`config.mk`:
```
export PLATFORM = ihp-sg13g2
export DESIGN_NAME = wb_stage
export DESIGN_NICKNAME = d
export VERILOG_FILES = /design/src/rtl/wb_stage.sv
export SDC_FILE = /design/constraint.sdc
export NUM_CORES = 1
export LEC_CHECK = 0
export BUFFER_PORTS_ARGS = -buffer_cell sg13g2_buf_2
export CAP_MARGIN = 10
export CORE_MARGIN = 25
export CORE_UTILIZATION = 54
export DETAILED_ROUTE_END_ITERATION = 6
export PLACE_DENSITY = 0.95
export SETUP_SLACK_MARGIN = 0.02
export SYNTH_ARGS = -nofsm -noshare
export SYNTH_HDL_FRONTEND = slang
export SYNTH_SLANG_ARGS = --single-unit
export TNS_END_PERCENT = 50
```
`constraint.sdc`:
```
create_clock -name clk -period 2.3 [get_ports clk]
set_clock_uncertainty 0.1 [all_clocks]
set_input_delay 0.46 -clock clk [delete_from_list [all_inputs] [get_ports clk]]
set_output_delay 0.46 -clock clk [all_outputs]
set_load 0.02 [all_outputs]
```
`src/rtl/wb_stage.sv`:
```
// MEM/WB pipeline stage: selects and extends the memory-stage result, registers it,
// drives the register file write port with a same-cycle bypass, and counts retired instructions.
module wb_stage #(
  parameter int XLEN  = 64,
  parameter int CNT_W = 64
) (
  input  logic             clk,
  input  logic             reset,
  input  logic             stall,
  input  logic             flush,
  input  logic             in_valid,
  input  logic [4:0]       in_rd,
  input  logic             in_reg_write,
  input  logic             in_mem_to_reg,
  input  logic [2:0]       in_funct3,
  input  logic [XLEN-1:0]  in_alu_result,
  input  logic [XLEN-1:0]  in_mem_data,
  input  logic [4:0]       rs1,
  input  logic [4:0]       rs2,
  output logic [4:0]       wb_rd,
  output logic [XLEN-1:0]  wb_write_data,
  output logic             wb_reg_write,
  output logic             fwd1_hit,
  output logic             fwd2_hit,
  output logic [XLEN-1:0]  fwd_data,
  output logic [CNT_W-1:0] instret
);

  logic             r_v;
  logic [4:0]       r_rd;
  logic             r_rw;
  logic [XLEN-1:0]  r_data;
  logic [CNT_W-1:0] r_instret;

  logic [XLEN-1:0]  w_load;
  logic [XLEN-1:0]  w_sel;
  logic             w_capture;
  logic             w_we;

  // Extension happens before capture so the stage register holds the final write value.
  always_comb begin
    w_load = in_mem_data;
    case (in_funct3)
      3'b000:  w_load = {{(XLEN-8){in_mem_data[7]}},   in_mem_data[7:0]};
      3'b001:  w_load = {{(XLEN-16){in_mem_data[15]}}, in_mem_data[15:0]};
      3'b010:  w_load = {{(XLEN-32){in_mem_data[31]}}, in_mem_data[31:0]};
      3'b100:  w_load = {{(XLEN-8){1'b0}},  in_mem_data[7:0]};
      3'b101:  w_load = {{(XLEN-16){1'b0}}, in_mem_data[15:0]};
      3'b110:  w_load = {{(XLEN-32){1'b0}}, in_mem_data[31:0]};
      default: w_load = in_mem_data;
    endcase
  end

  assign w_sel     = in_mem_to_reg ? w_load : in_alu_result;
  assign w_capture = !flush && !stall;

  always_ff @(posedge clk) begin
    if (reset) begin
      r_v       <= 1'b0;
      r_rd      <= '0;
      r_rw      <= 1'b0;
      r_data    <= '0;
      r_instret <= '0;
    end else if (flush) begin
      r_v <= 1'b0;
    end else if (w_capture) begin
      r_v    <= in_valid;
      r_rd   <= in_rd;
      r_rw   <= in_reg_write;
      r_data <= w_sel;
      if (in_valid) r_instret <= r_instret + CNT_W'(1);
    end
  end

  // x0 is never written, which also keeps it out of the bypass compare.
  assign w_we          = r_v && r_rw && (r_rd != 5'd0);
  assign wb_reg_write  = w_we;
  assign wb_rd         = r_rd;
  assign wb_write_data = r_data;
  assign fwd_data      = r_data;
  assign fwd1_hit      = w_we && (rs1 == r_rd);
  assign fwd2_hit      = w_we && (rs2 == r_rd);
  assign instret       = r_instret;

endmodule

```
==> results of run 1 <==
## routing by layer
layer	wire length [µm]	global-route usage	vias up
Metal1	-	-	4043
Metal5	7	0	-
Metal4	2190	0.00441	2
Metal3	16500	0.170	331
Metal2	22500	0.321	3732
## layout make-up
| type | count | share of cell area |
|---|---|---|
| Sequential cell | 135 | 0.344 |
| Inverter | 14 | 0.00396 |
| Tie cell | 135 | 0.0510 |
| Multi-Input combinational cell | 628 | 0.318 |
| Clock buffer | 49 | 0.0782 |
| Clock inverter | 7 | 0.00198 |
| Timing Repair Buffer | 449 | 0.203 |
## registers in the layout, summed over array words and instances, names as in the netlist
register and cells:
fwd_data 64, instret 64, wb_rd 5, r_rw 1, r_v 1
## worst min path at each step
stage / start / endpoint / slack, ns / cells past startpoint
global placement: r_rw$_SDFFE_PP0P_ / r_rw$_SDFFE_PP0P_ / 0.19 / 2
detailed placement: r_rw$_SDFFE_PP0P_ / r_rw$_SDFFE_PP0P_ / 0.20 / 2
finish: flush / r_v$_SDFFE_PP0P_ / 0.15 / 2
CTS: flush / r_v$_SDFFE_PP0P_ / 0.13 / 2
floorplan: r_rw$_SDFFE_PP0P_ / r_rw$_SDFFE_PP0P_ / 0.18 / 2
global route: flush / r_v$_SDFFE_PP0P_ / 0.12 / 2
## power by group
part	total (mW)	switching [mW]	internal (mW)
sequential	3.30	0.0414	3.26
clock	2.93	0.860	2.07
combinational	0.511	0.302	0.209
## placed cells by master, fill, tap and decap left out, types with 12 or more instances in the layout
master / count
sg13g2_nor3_1: 12
sg13g2_buf_16: 16
sg13g2_or3_1: 45
sg13g2_tiehi: 135
sg13g2_o21ai_1: 74
sg13g2_a21o_1: 33
sg13g2_nand2_1: 122
sg13g2_xor2_1: 21
sg13g2_buf_8: 33
sg13g2_inv_1: 21
sg13g2_nand3_1: 41
sg13g2_nor2_1: 67
sg13g2_nand4_1: 17
sg13g2_buf_1: 94
sg13g2_xnor2_1: 19
sg13g2_a21oi_1: 112
sg13g2_buf_2: 355
sg13g2_dfrbpq_1: 135
## worst max-delay path, stage by stage (launching register included)
cell and delay [ns]:
sg13g2_dfrbpq_1 0.27, sg13g2_nor4_1 0.09, sg13g2_nand2b_1 0.06, sg13g2_nand3_1 0.19, sg13g2_nor4_1 0.20, sg13g2_buf_2 0.15
## kinds of logic after synthesis
logic type,Yosys count,share of synthesized area
and+or+nand+nor,360,0.236
muxes,9,0.0118
xor gates and xnor gates,40,0.0421
buffers and inverters,147,0.0774
DFF,135,0.479
AOI/OAI and AO/OA,219,0.153
other,1,0.000526
==> summary.txt, run 1 <==
Status
  – Run status: finished with violations
  – Violations in the final reports: max-fanout violations

Worst setup path
  – Kind of launch point of the worst setup path: flip-flop
  – Worst setup path class: flip-flop to output port
  – Critical path arrival: ~1.3 ns
  – Number of cells traversed by the worst register-to-register path: 8
  – Category of the worst setup path capture point: output port
  – Critical path fanouts, max: 5
  – Worst-case register-to-register setup slack: approximately 0.48 ns
  – Worst setup path startpoint: wb_rd[1]$_SDFFE_PP0P_
  – Required @ worst endpoint: around 1.7 ns
  – Crit Reg-Reg Startpoint: instret[11]$_SDFFE_PP0P_
  – Reg-to-Reg End: instret[51]$_SDFFE_PP0P_
  – Destination of the critical timing path: fwd2_hit

Timing
  – Min Clock Period, post-route: between 1.5 and 2 ns
  – Transition time at the pin with the least slew margin: 0.374 ns
  – Worst slew slack as a fraction of its limit: 0.851
  – Number of failing hold endpoints at the final stage: 0
  – Unrepaired setup endpoints after global routing: false
  – Max Clock Freq: around 530 MHz
  – Final Setup Violations: 0
  – Number of max-fanout violations in the final report: 1
  – Aggregate negative setup slack: 0 ns
  – Portion of the clock cycle consumed by the worst path in the final layout: 0.815
  – Number of pins with negative max-slew slack in the final report: 0
  – Final worst hold slack: roughly 0.15 ns
  – Setup ws final: between 0.4 and 0.5 ns

Yosys
  – YS warnings: 1
  – Library cell with the highest instance count after synthesis: sg13g2_dfrbpq_1
  – Top cell types by occurrence after synthesis: 135 x sg13g2_dfrbpq_1, 124 x sg13g2_buf_1, 122 x sg13g2_nand2_1, 112 x sg13g2_a21oi_1, 74 x sg13g2_o21ai_1
  – Proportion of netlist area held by the largest area contributor: 0.479
  – Count of state elements after synthesis: between 100 and 150
  – Distinct cells, synth: 28
  – Avg Cell Area, Syn: around 15 µm²
  – Instance count of the mapped netlist: 911
  – Dominant cells by area after synthesis: sg13g2_dfrbpq_1 48%, sg13g2_a21oi_1 7.4%, sg13g2_buf_1 6.5%
  – Syn Std Cell Area: approximately 14000 µm²
  – Primary FF master, synth: sg13g2_dfrbpq_1
  – Library cell occupying the most area in the post-synthesis netlist: sg13g2_dfrbpq_1
  – Sequential-to-total area share from yosys stat: 0.479

CTS
  – Clock root buffer: sg13g2_buf_8
  – # Post-CTS Setup Buffers: 0
  – Number of sinks driven by the clock tree: 135
  – Number of buffers added by the clock tree synthesis step: just under 50
  – Number of buffers on the longest clock path: 3
  – TritonCTS clock tree: built
  – # hold bufs at CTS: 0
  – Latest clock arrival within the worst-skew pair: approximately 0.37 ns
  – Clock transition at the registers of the reported paths: ~0.030 ns
  – Deepest level of the CTS H-tree: 5
  – Post_cts resized: 0

Drt
  – Total via count after detailed routing: 8108
  – Antenna-violating nets left: 0
  – Number of DRC markers in iteration 0: ~760
  – Final wirelength: 41200 µm
  – Detailed Routing Iterations Pass 1: 5
  – Routed wirelength normalized by instance count: 29.1 µm
  – Number of remaining DRC errors: 0
  – Via-per-instance ratio: roughly 5.7

Place
  – Total half-perimeter wirelength after legalization and detailed placement: roughly 34000 µm
  – Instance count after placement with tap cells included: about 1400
  – Area after DPL: roughly 18000 µm²
  – Worst slack at placement: approximately 0.26 ns
  – IO Port Bufs: 352
  – Final estimated routing congestion in global placement: 0.610

GRT
  – Vias in the first global route: 7975
  – Aggregate global-route resource usage: 0.120
  – First-pass GRT wire length: approximately 60000 µm
  – Maximum number of pins on one net before global-route repair: 17
  – Antenna violations before repair: 0
  – Congestion Overflow GR: 0

Cells and area
  – Sequential standard cell area: approximately 6600 µm²
  – Number of nets in the finished design: between 1500 and 2000
  – Area occupied by multi-input gates: 6110 µm²
  – Final instance count without filler cells: approximately 1400
  – Share of the core filled with cells: 0.778
  – Fraction of layout cells with a size suffix above 1: 0.287
  – Number of diodes: 0
  – Area growth from synthesis to layout: 39.3%
  – Design Area, Final: around 19000 µm²
  – Fill cell total of the finished layout: roughly 1100

Floorplan
  – Well Taps: 0
  – Number of rows in the core area: between 40 and 50
  – I/O pin cnt: between 300 and 400
  – Area inside the core boundary: around 25000 µm²
  – Die area: 44000 µm²
  – Die Ht: roughly 210 µm
  – Die width: 210 µm
  – Starting Density: 0.559

Pwr
  – IR Drop Worst-Case VDD: approximately 4200 µV
  – Total Power: ~6.7 mW
  – P per Cell Area: 351 nW/µm²
  – Leakage Power: around 480 nW

Min path
  – Class of the tightest hold or removal check: input pin to flip-flop

Job
  – Max-capacitance violation count: 0
(Power assumes the default switching activity.)
==> inputs of run 2 (changes only) <==
Settings changed: CORE_UTILIZATION 54 to 45, PLACE_DENSITY 0.95 to 0.87.
Clock period 2.3 ns to 1.54 ns, I/O delays scaled along.
==> run 2 against run 1 <==
  * The run ends with max-fanout violations, negative setup slack unresolved
  * Wire length fell by 0.66%
  * Non-clock buffer count rose by 69
  * Sequential power rose by 49%
  * Critical path depth rose by 1
  * Worst hold slack got worse by 0.13 ns
  * Critical endpoint is now fwd1_hit
  * Highest routed layer is now Metal4
==> summary.txt, run 2 (synthesized netlist as in run 1, its figures left out) <==
Place
  – IO Port Bufs: roughly 350
  – Worst slack at placement: -0.159 ns
  – Area after DPL: between 15000 and 20000 µm²
  – Final estimated routing congestion in global placement: about 0.63
  – Instance count after placement with tap cells included: 1396
  – Total half-perimeter wirelength after legalization and detailed placement: 33600 µm

Pwr
  – Portion of total power attributed to sequential cells: 0.490
  – IR Drop Worst-Case VDD: just under 5000 µV
  – Portion of total power attributed to combinational logic: 0.078
  – P per Cell Area: approximately 500 nW/µm²
  – Net switching power figure: approximately 1.8 mW
  – Leakage Power: between 700 and 800 nW
  – Clock share of power: 0.433
  – Int Power: around 8.3 mW
  – Share of total power consumed by net switching: 0.176

Floorplan
  – Starting Density: 0.466
  – Die width: around 230 µm
  – Number of rows in the core area: 45
  – Well Taps: 0
  – Area inside the core boundary: between 20000 and 30000 µm²
  – Die Ht: between 200 and 250 µm
  – I/O pin cnt: ~350
  – Die area: 50700 µm²

Worst setup path
  – Critical path fanouts, max: 4
  – Worst setup path class: flip-flop to output port
  – Sum of buffers and inverters on the critical path: 2
  – Worst path max stage delay: 0.21 ns
  – Critical path depth in cells: 6
  – Required @ worst endpoint: around 1.1 ns
  – Cell type group with the largest total delay on the critical path: simple AND/OR/NAND/NOR gates
  – Category of the worst setup path capture point: output port
  – Kind of launch point of the worst setup path: flip-flop
  – Critical path arrival: approximately 1.2 ns
  – Number of cells traversed by the worst register-to-register path: 8
  – Critical path cell sequence: nor4_2 > nand2b_1 > nand3_1 > buf_2 > nor4_2 > buf_2
  – Slowest CP cell: sg13g2_dfrbpq_2

Timing
  – Unrepaired setup endpoints after global routing: true
  – Setup ws final: -0.0808 ns
  – Transition time at the pin with the least slew margin: just over 0.2 ns
  – Portion of the clock cycle consumed by the worst path in the final layout: 1.05
  – Number of failing hold endpoints at the final stage: 0
  – Worst slew slack as a fraction of its limit: 0.917
  – Min Clock Period, post-route: roughly 1.6 ns
  – Number of max-fanout violations in the final report: 1
  – Final Setup Violations: 3
  – Number of pins with negative max-slew slack in the final report: 0
  – Max Clock Freq: 617 MHz

Cells and area
  – Commonest non-fill, non-tap cells in the layout: 375 x sg13g2_buf_2, 135 x sg13g2_tiehi, 126 x sg13g2_dfrbpq_1, 123 x sg13g2_buf_1, 122 x sg13g2_nand2_1
  – Design Area, Final: 20100 µm²
  – Final instance count without filler cells: roughly 1500
  – Fraction of layout cells with a size suffix above 1: 0.314
  – Number of nets in the finished design: between 1500 and 2000
  – Leading cell type in the layout, fill and taps excluded: sg13g2_buf_2
  – Number of diodes: 0
  – Area growth from synthesis to layout: 45.8%

Drt
  – Total via count after detailed routing: 8077
  – Final wirelength: around 41000 µm
  – Routed wirelength normalized by instance count: around 28 µm
  – Number of DRC markers in iteration 0: between 400 and 500
  – Number of remaining DRC errors: 0
  – Antenna-violating nets left: 0
  – Detailed Routing Iterations Pass 1: 5
  – Via-per-instance ratio: 5.44

GRT
  – Antenna violations before repair: 0
  – Vias in the first global route: 7956
  – Maximum number of pins on one net before global-route repair: 17
  – First-pass GRT wire length: approximately 59000 µm
  – Aggregate global-route resource usage: 0.103
  – Congestion Overflow GR: 0

CTS
  – Deepest level of the CTS H-tree: 5
  – TritonCTS clock tree: built
  – Number of buffers added by the clock tree synthesis step: 49
  – Number of buffers on the longest clock path: 3
  – Clock transition at the registers of the reported paths: approximately 0.02 ns
  – Number of sinks driven by the clock tree: between 100 and 150
  – Clock root buffer: sg13g2_buf_8
  – Latest clock arrival within the worst-skew pair: roughly 0.36 ns

Min path
  – Class of the tightest hold or removal check: input pin to flip-flop
  – Worst hold path cell count: 3

Status
  – Run status: finished with violations
  – Violations in the final reports: max-fanout violations, negative setup slack

Job
  – Max-capacitance violation count: 0
## run 2: cell types whose count changed in the layout (fill, tap and decap cells not counted), sizes merged
cell / before / now
buf: 498 / 564
dlygate4sd3: 0 / 3
## run 2: layer usage
layer | GRT usage | wire, µm
Metal2 | 0.269 | 22200
Metal4 | 0.00489 | 1900
Metal5 | 0 | 0
Metal3 | 0.151 | 16800
## run 2: power groups by stage
stage | registers (mW) | clock network (mW) | logic [mW]
6_report | 4.93 | 4.35 | 0.782
2_1_floorplan | 5.00 | 0 | 0.358
3_5_place_dp | 4.97 | 0 | 0.756
4_1_cts | 4.93 | 4.42 | 0.773
5_1_grt | 4.94 | 4.59 | 0.853
3_3_place_gp | 4.97 | 0 | 0.743
## run 2: tightest hold or removal path, cell delays in order
cell,delay [ns]
sg13g2_buf_2,0.06
sg13g2_nand2_1,0.03
sg13g2_a21oi_1,0.05
## run 2: area by class of cell
| cell class | instances | area (µm²) |
|---|---|---|
| Tie cell | 135 | 980 |
| Fill cell | 1441 | 9520 |
| Clock inverter | 7 | 38.1 |
| Timing Repair Buffer | 518 | 4680 |
| Inverter | 14 | 76.2 |
| Sequential cell | 135 | 6630 |
| Multi-Input combinational cell | 628 | 6210 |
| Clock buffer | 49 | 1500 |
## run 2: through the flow
step / setup TNS [ns] / hold slack, ns / power [mW] / utilization
after floorplan: 0 / 0.178 / 5.35 / -
after global routing: -0.744 / 0.0122 / 10.4 / 0.679
after global placement: -2.47 / 0.192 / 5.71 / 0.609
final: -0.132 / 0.0205 / 10.1 / 0.679
after detailed placement: -6.34 / 0.198 / 5.73 / 0.609
after CTS: -0.243 / 0.00198 / 10.1 / 0.670
## run 2: what timing repair did
item	4_1_cts	5_1_grt
hold buffers	3	0
endpoints found under the setup margin	40	42
endpoints found under the hold margin	3	0
setup buffers	18	13
pin swaps	11	23
gates resized for setup	13	34
## run 2: path summary, 6_finish.rpt
| check | startpoint | end | slack, ns |
|---|---|---|---|
| worst max-delay path | wb_rd[0]$_SDFFE_PP0P_ | fwd1_hit | -0.08 |
| worst min-delay path | in_rd[1] | wb_rd[1]$_SDFFE_PP0P_ | 0.02 |
| worst max register to register | instret[32]$_SDFFE_PP0P_ | instret[56]$_SDFFE_PP0P_ | 0.02 |
| worst min register to register | r_rw$_SDFFE_PP0P_ | r_rw$_SDFFE_PP0P_ | 0.20 |
==> inputs of run 3 (changes only) <==
Settings changed: CELL_PAD_IN_SITES_DETAIL_PLACEMENT set to 1, CELL_PAD_IN_SITES_GLOBAL_PLACEMENT set to 1, CORE_UTILIZATION 45 to 34, PLACE_DENSITY 0.87 to 0.88.
==> run 3 against run 2 <==
  * The flow still finishes with violations (max-fanout violations, negative setup slack)
  * Largest power group unchanged
  * Die area rose by 25%
  * Critical endpoint is now fwd2_hit
  * Design area rose by 1.8%
  * Register-to-register slack got worse by 0.08 ns
  * Count of clock-buffer cells in the layout did not move
==> summary.txt, run 3 (synthesized netlist as in run 1, its figures left out) <==
CTS
  – Latest clock arrival within the worst-skew pair: 0.37 ns
  – Clock transition at the registers of the reported paths: roughly 0.03 ns
  – Number of sinks driven by the clock tree: around 140
  – Number of buffers on the longest clock path: 3
  – TritonCTS clock tree: built
  – Number of buffers added by the clock tree synthesis step: between 40 and 50
  – Deepest level of the CTS H-tree: 5
  – Clock root buffer: sg13g2_buf_8

Worst setup path
  – Critical path fanouts, max: 3
  – Sum of buffers and inverters on the critical path: 2
  – Kind of launch point of the worst setup path: flip-flop
  – Required @ worst endpoint: between 1 and 1.5 ns
  – Worst setup path class: flip-flop to output port
  – Critical path cell sequence: buf_8 > xnor2_1 > nand3_1 > nor4_2 > buf_2
  – Worst path max stage delay: ~0.2 ns
  – Slowest CP cell: sg13g2_dfrbpq_2
  – Cell type group with the largest total delay on the critical path: simple AND/OR/NAND/NOR gates
  – Critical path arrival: 1.22 ns
  – Category of the worst setup path capture point: output port

Job
  – Max-capacitance violation count: 0

Status
  – Run status: finished with violations
  – Violations in the final reports: max-fanout violations, negative setup slack

Pwr
  – IR Drop Worst-Case VDD: between 15000 and 20000 µV
  – Int Power: ~8.3 mW
  – Portion of total power attributed to combinational logic: 0.082
  – Net switching power figure: 1.86 mW
  – Leakage Power: between 1000 and 1500 nW
  – P per Cell Area: around 500 nW/µm²
  – Clock share of power: 0.434
  – Portion of total power attributed to sequential cells: 0.484
  – Share of total power consumed by net switching: 0.182

Timing
  – Number of max-fanout violations in the final report: 1
  – Unrepaired setup endpoints after global routing: true
  – Max Clock Freq: just over 600 MHz
  – Transition time at the pin with the least slew margin: between 0.2 and 0.25 ns
  – Setup ws final: -0.0888 ns
  – Final Setup Violations: 26
  – Number of pins with negative max-slew slack in the final report: 0
  – Min Clock Period, post-route: 1.63 ns
  – Aggregate negative setup slack: -1.09 ns
  – Number of failing hold endpoints at the final stage: 0
  – Final worst hold slack: 0.0189 ns
  – Portion of the clock cycle consumed by the worst path in the final layout: 1.06
  – Worst slew slack as a fraction of its limit: 0.911

GRT
  – Antenna violations before repair: 0
  – First-pass GRT wire length: about 67000 µm
  – Metal3 usage in global routing: 0.134
  – Maximum number of pins on one net before global-route repair: 17
  – Congestion Overflow GR: 0
  – Metal4 usage: 0.00145
  – Aggregate global-route resource usage: 0.0937
  – Metal2 track demand over resource in global routing: 0.252
  – Vias in the first global route: roughly 8600
  – Busiest layer in global routing: Metal2

Floorplan
  – Die width: between 200 and 300 µm
  – Area inside the core boundary: approximately 39000 µm²
  – Die area: approximately 63000 µm²
  – Number of rows in the core area: 52
  – Starting Density: 0.350
  – Well Taps: 0
  – I/O pin cnt: between 300 and 400
  – Die Ht: approximately 250 µm

Drt
  – Number of remaining DRC errors: 0
  – Final wirelength: about 47000 µm
  – Routed wirelength normalized by instance count: just over 30 µm
  – Number of DRC markers in iteration 0: 480
  – Detailed Routing Iterations Pass 1: 4
  – Total via count after detailed routing: approximately 8000
  – Antenna-violating nets left: 0
  – Via-per-instance ratio: between 5 and 6

Cells and area
  – Fraction of layout cells with a size suffix above 1: 0.328
  – Number of diodes: 0
  – Commonest non-fill, non-tap cells in the layout: 379 x sg13g2_buf_2, 135 x sg13g2_tiehi, 127 x sg13g2_dfrbpq_1, 121 x sg13g2_nand2_1, 118 x sg13g2_buf_1
  – Area growth from synthesis to layout: 48.4%
  – Final instance count without filler cells: 1496
  – Number of nets in the finished design: about 1600
  – Leading cell type in the layout, fill and taps excluded: sg13g2_buf_2
  – Fill cell total of the finished layout: 2825

Place
  – Final estimated routing congestion in global placement: 0.587
  – Instance count after placement with tap cells included: between 1000 and 1500
  – IO Port Bufs: between 300 and 400
  – Total half-perimeter wirelength after legalization and detailed placement: approximately 38000 µm

Min path
  – Class of the tightest hold or removal check: input pin to flip-flop
[run 3: layout make-up]
type,instances,area (µm²),area share
Sequential cell,135,6630,0.324
Multi-Input combinational cell,628,6230,0.304
Timing Repair Buffer,528,5020,0.245
Clock buffer,49,1500,0.0734
Tie cell,135,980,0.0478
Inverter,14,76.2,0.00372
Clock inverter,7,38.1,0.00186
[run 3: timing repair]
item / in CTS / in global routing
hold buffers: 1 / 0
gates resized for setup: 13 / 44
endpoints found under the hold margin: 1 / 0
setup buffers: 11 / 16
pin swaps: 8 / 40
setup endpoints to repair: 36 / 47
[run 3: per-layer routing]
metal   up-vias  wire length, µm
Metal1     4202                -
Metal2     3749            27300
Metal3      142            18500
Metal4        3              861
Metal5        -               15
[run 3: path summary, 6_finish.rpt]
kind                                               from                       end  slack, ns  depth (start not counted)
worst max-delay path              wb_rd[4]$_SDFFE_PP0P_                  fwd2_hit      -0.09                          5
worst max register to register  instret[5]$_SDFFE_PP0P_  instret[62]$_SDFFE_PP0P_      -0.06                          9
worst min register to register        r_rw$_SDFFE_PP0P_         r_rw$_SDFFE_PP0P_       0.20                          2
worst min-delay path                           in_rd[2]     wb_rd[2]$_SDFFE_PP0P_       0.02                          3
[run 3: power by group through the flow]
stage	Combinational, mW	Sequential, mW	Clock [mW]
2_1_floorplan	0.358	5.00	0
3_3_place_gp	0.786	4.96	0
3_5_place_dp	0.807	4.97	0
4_1_cts	0.827	4.93	4.48
5_1_grt	0.913	4.94	4.67
6_report	0.834	4.93	4.42
[run 3: per-stage QoR]
step | utilization | total power [mW] | setup slack (ns) | instance area, µm²
2_1_floorplan | - | 5.35 | 0.0640 | 14800
3_3_place_gp | 0.464 | 5.75 | -0.0985 | 18300
3_5_place_dp | 0.465 | 5.77 | -0.184 | 18300
4_1_cts | 0.509 | 10.2 | -0.0657 | 20100
5_1_grt | 0.519 | 10.5 | -0.211 | 20500
6_report | 0.519 | 10.2 | -0.0888 | 20500
[run 3: worst reg2reg max path: cells and delay by family, from the launching register on]
family	cells	stage delay (ns)
flip-flops	1	0.19
AO/OA/AOI/OAI	1	0.08
AND/OR/NAND/NOR	4	0.61
buffers and inverters	4	0.51
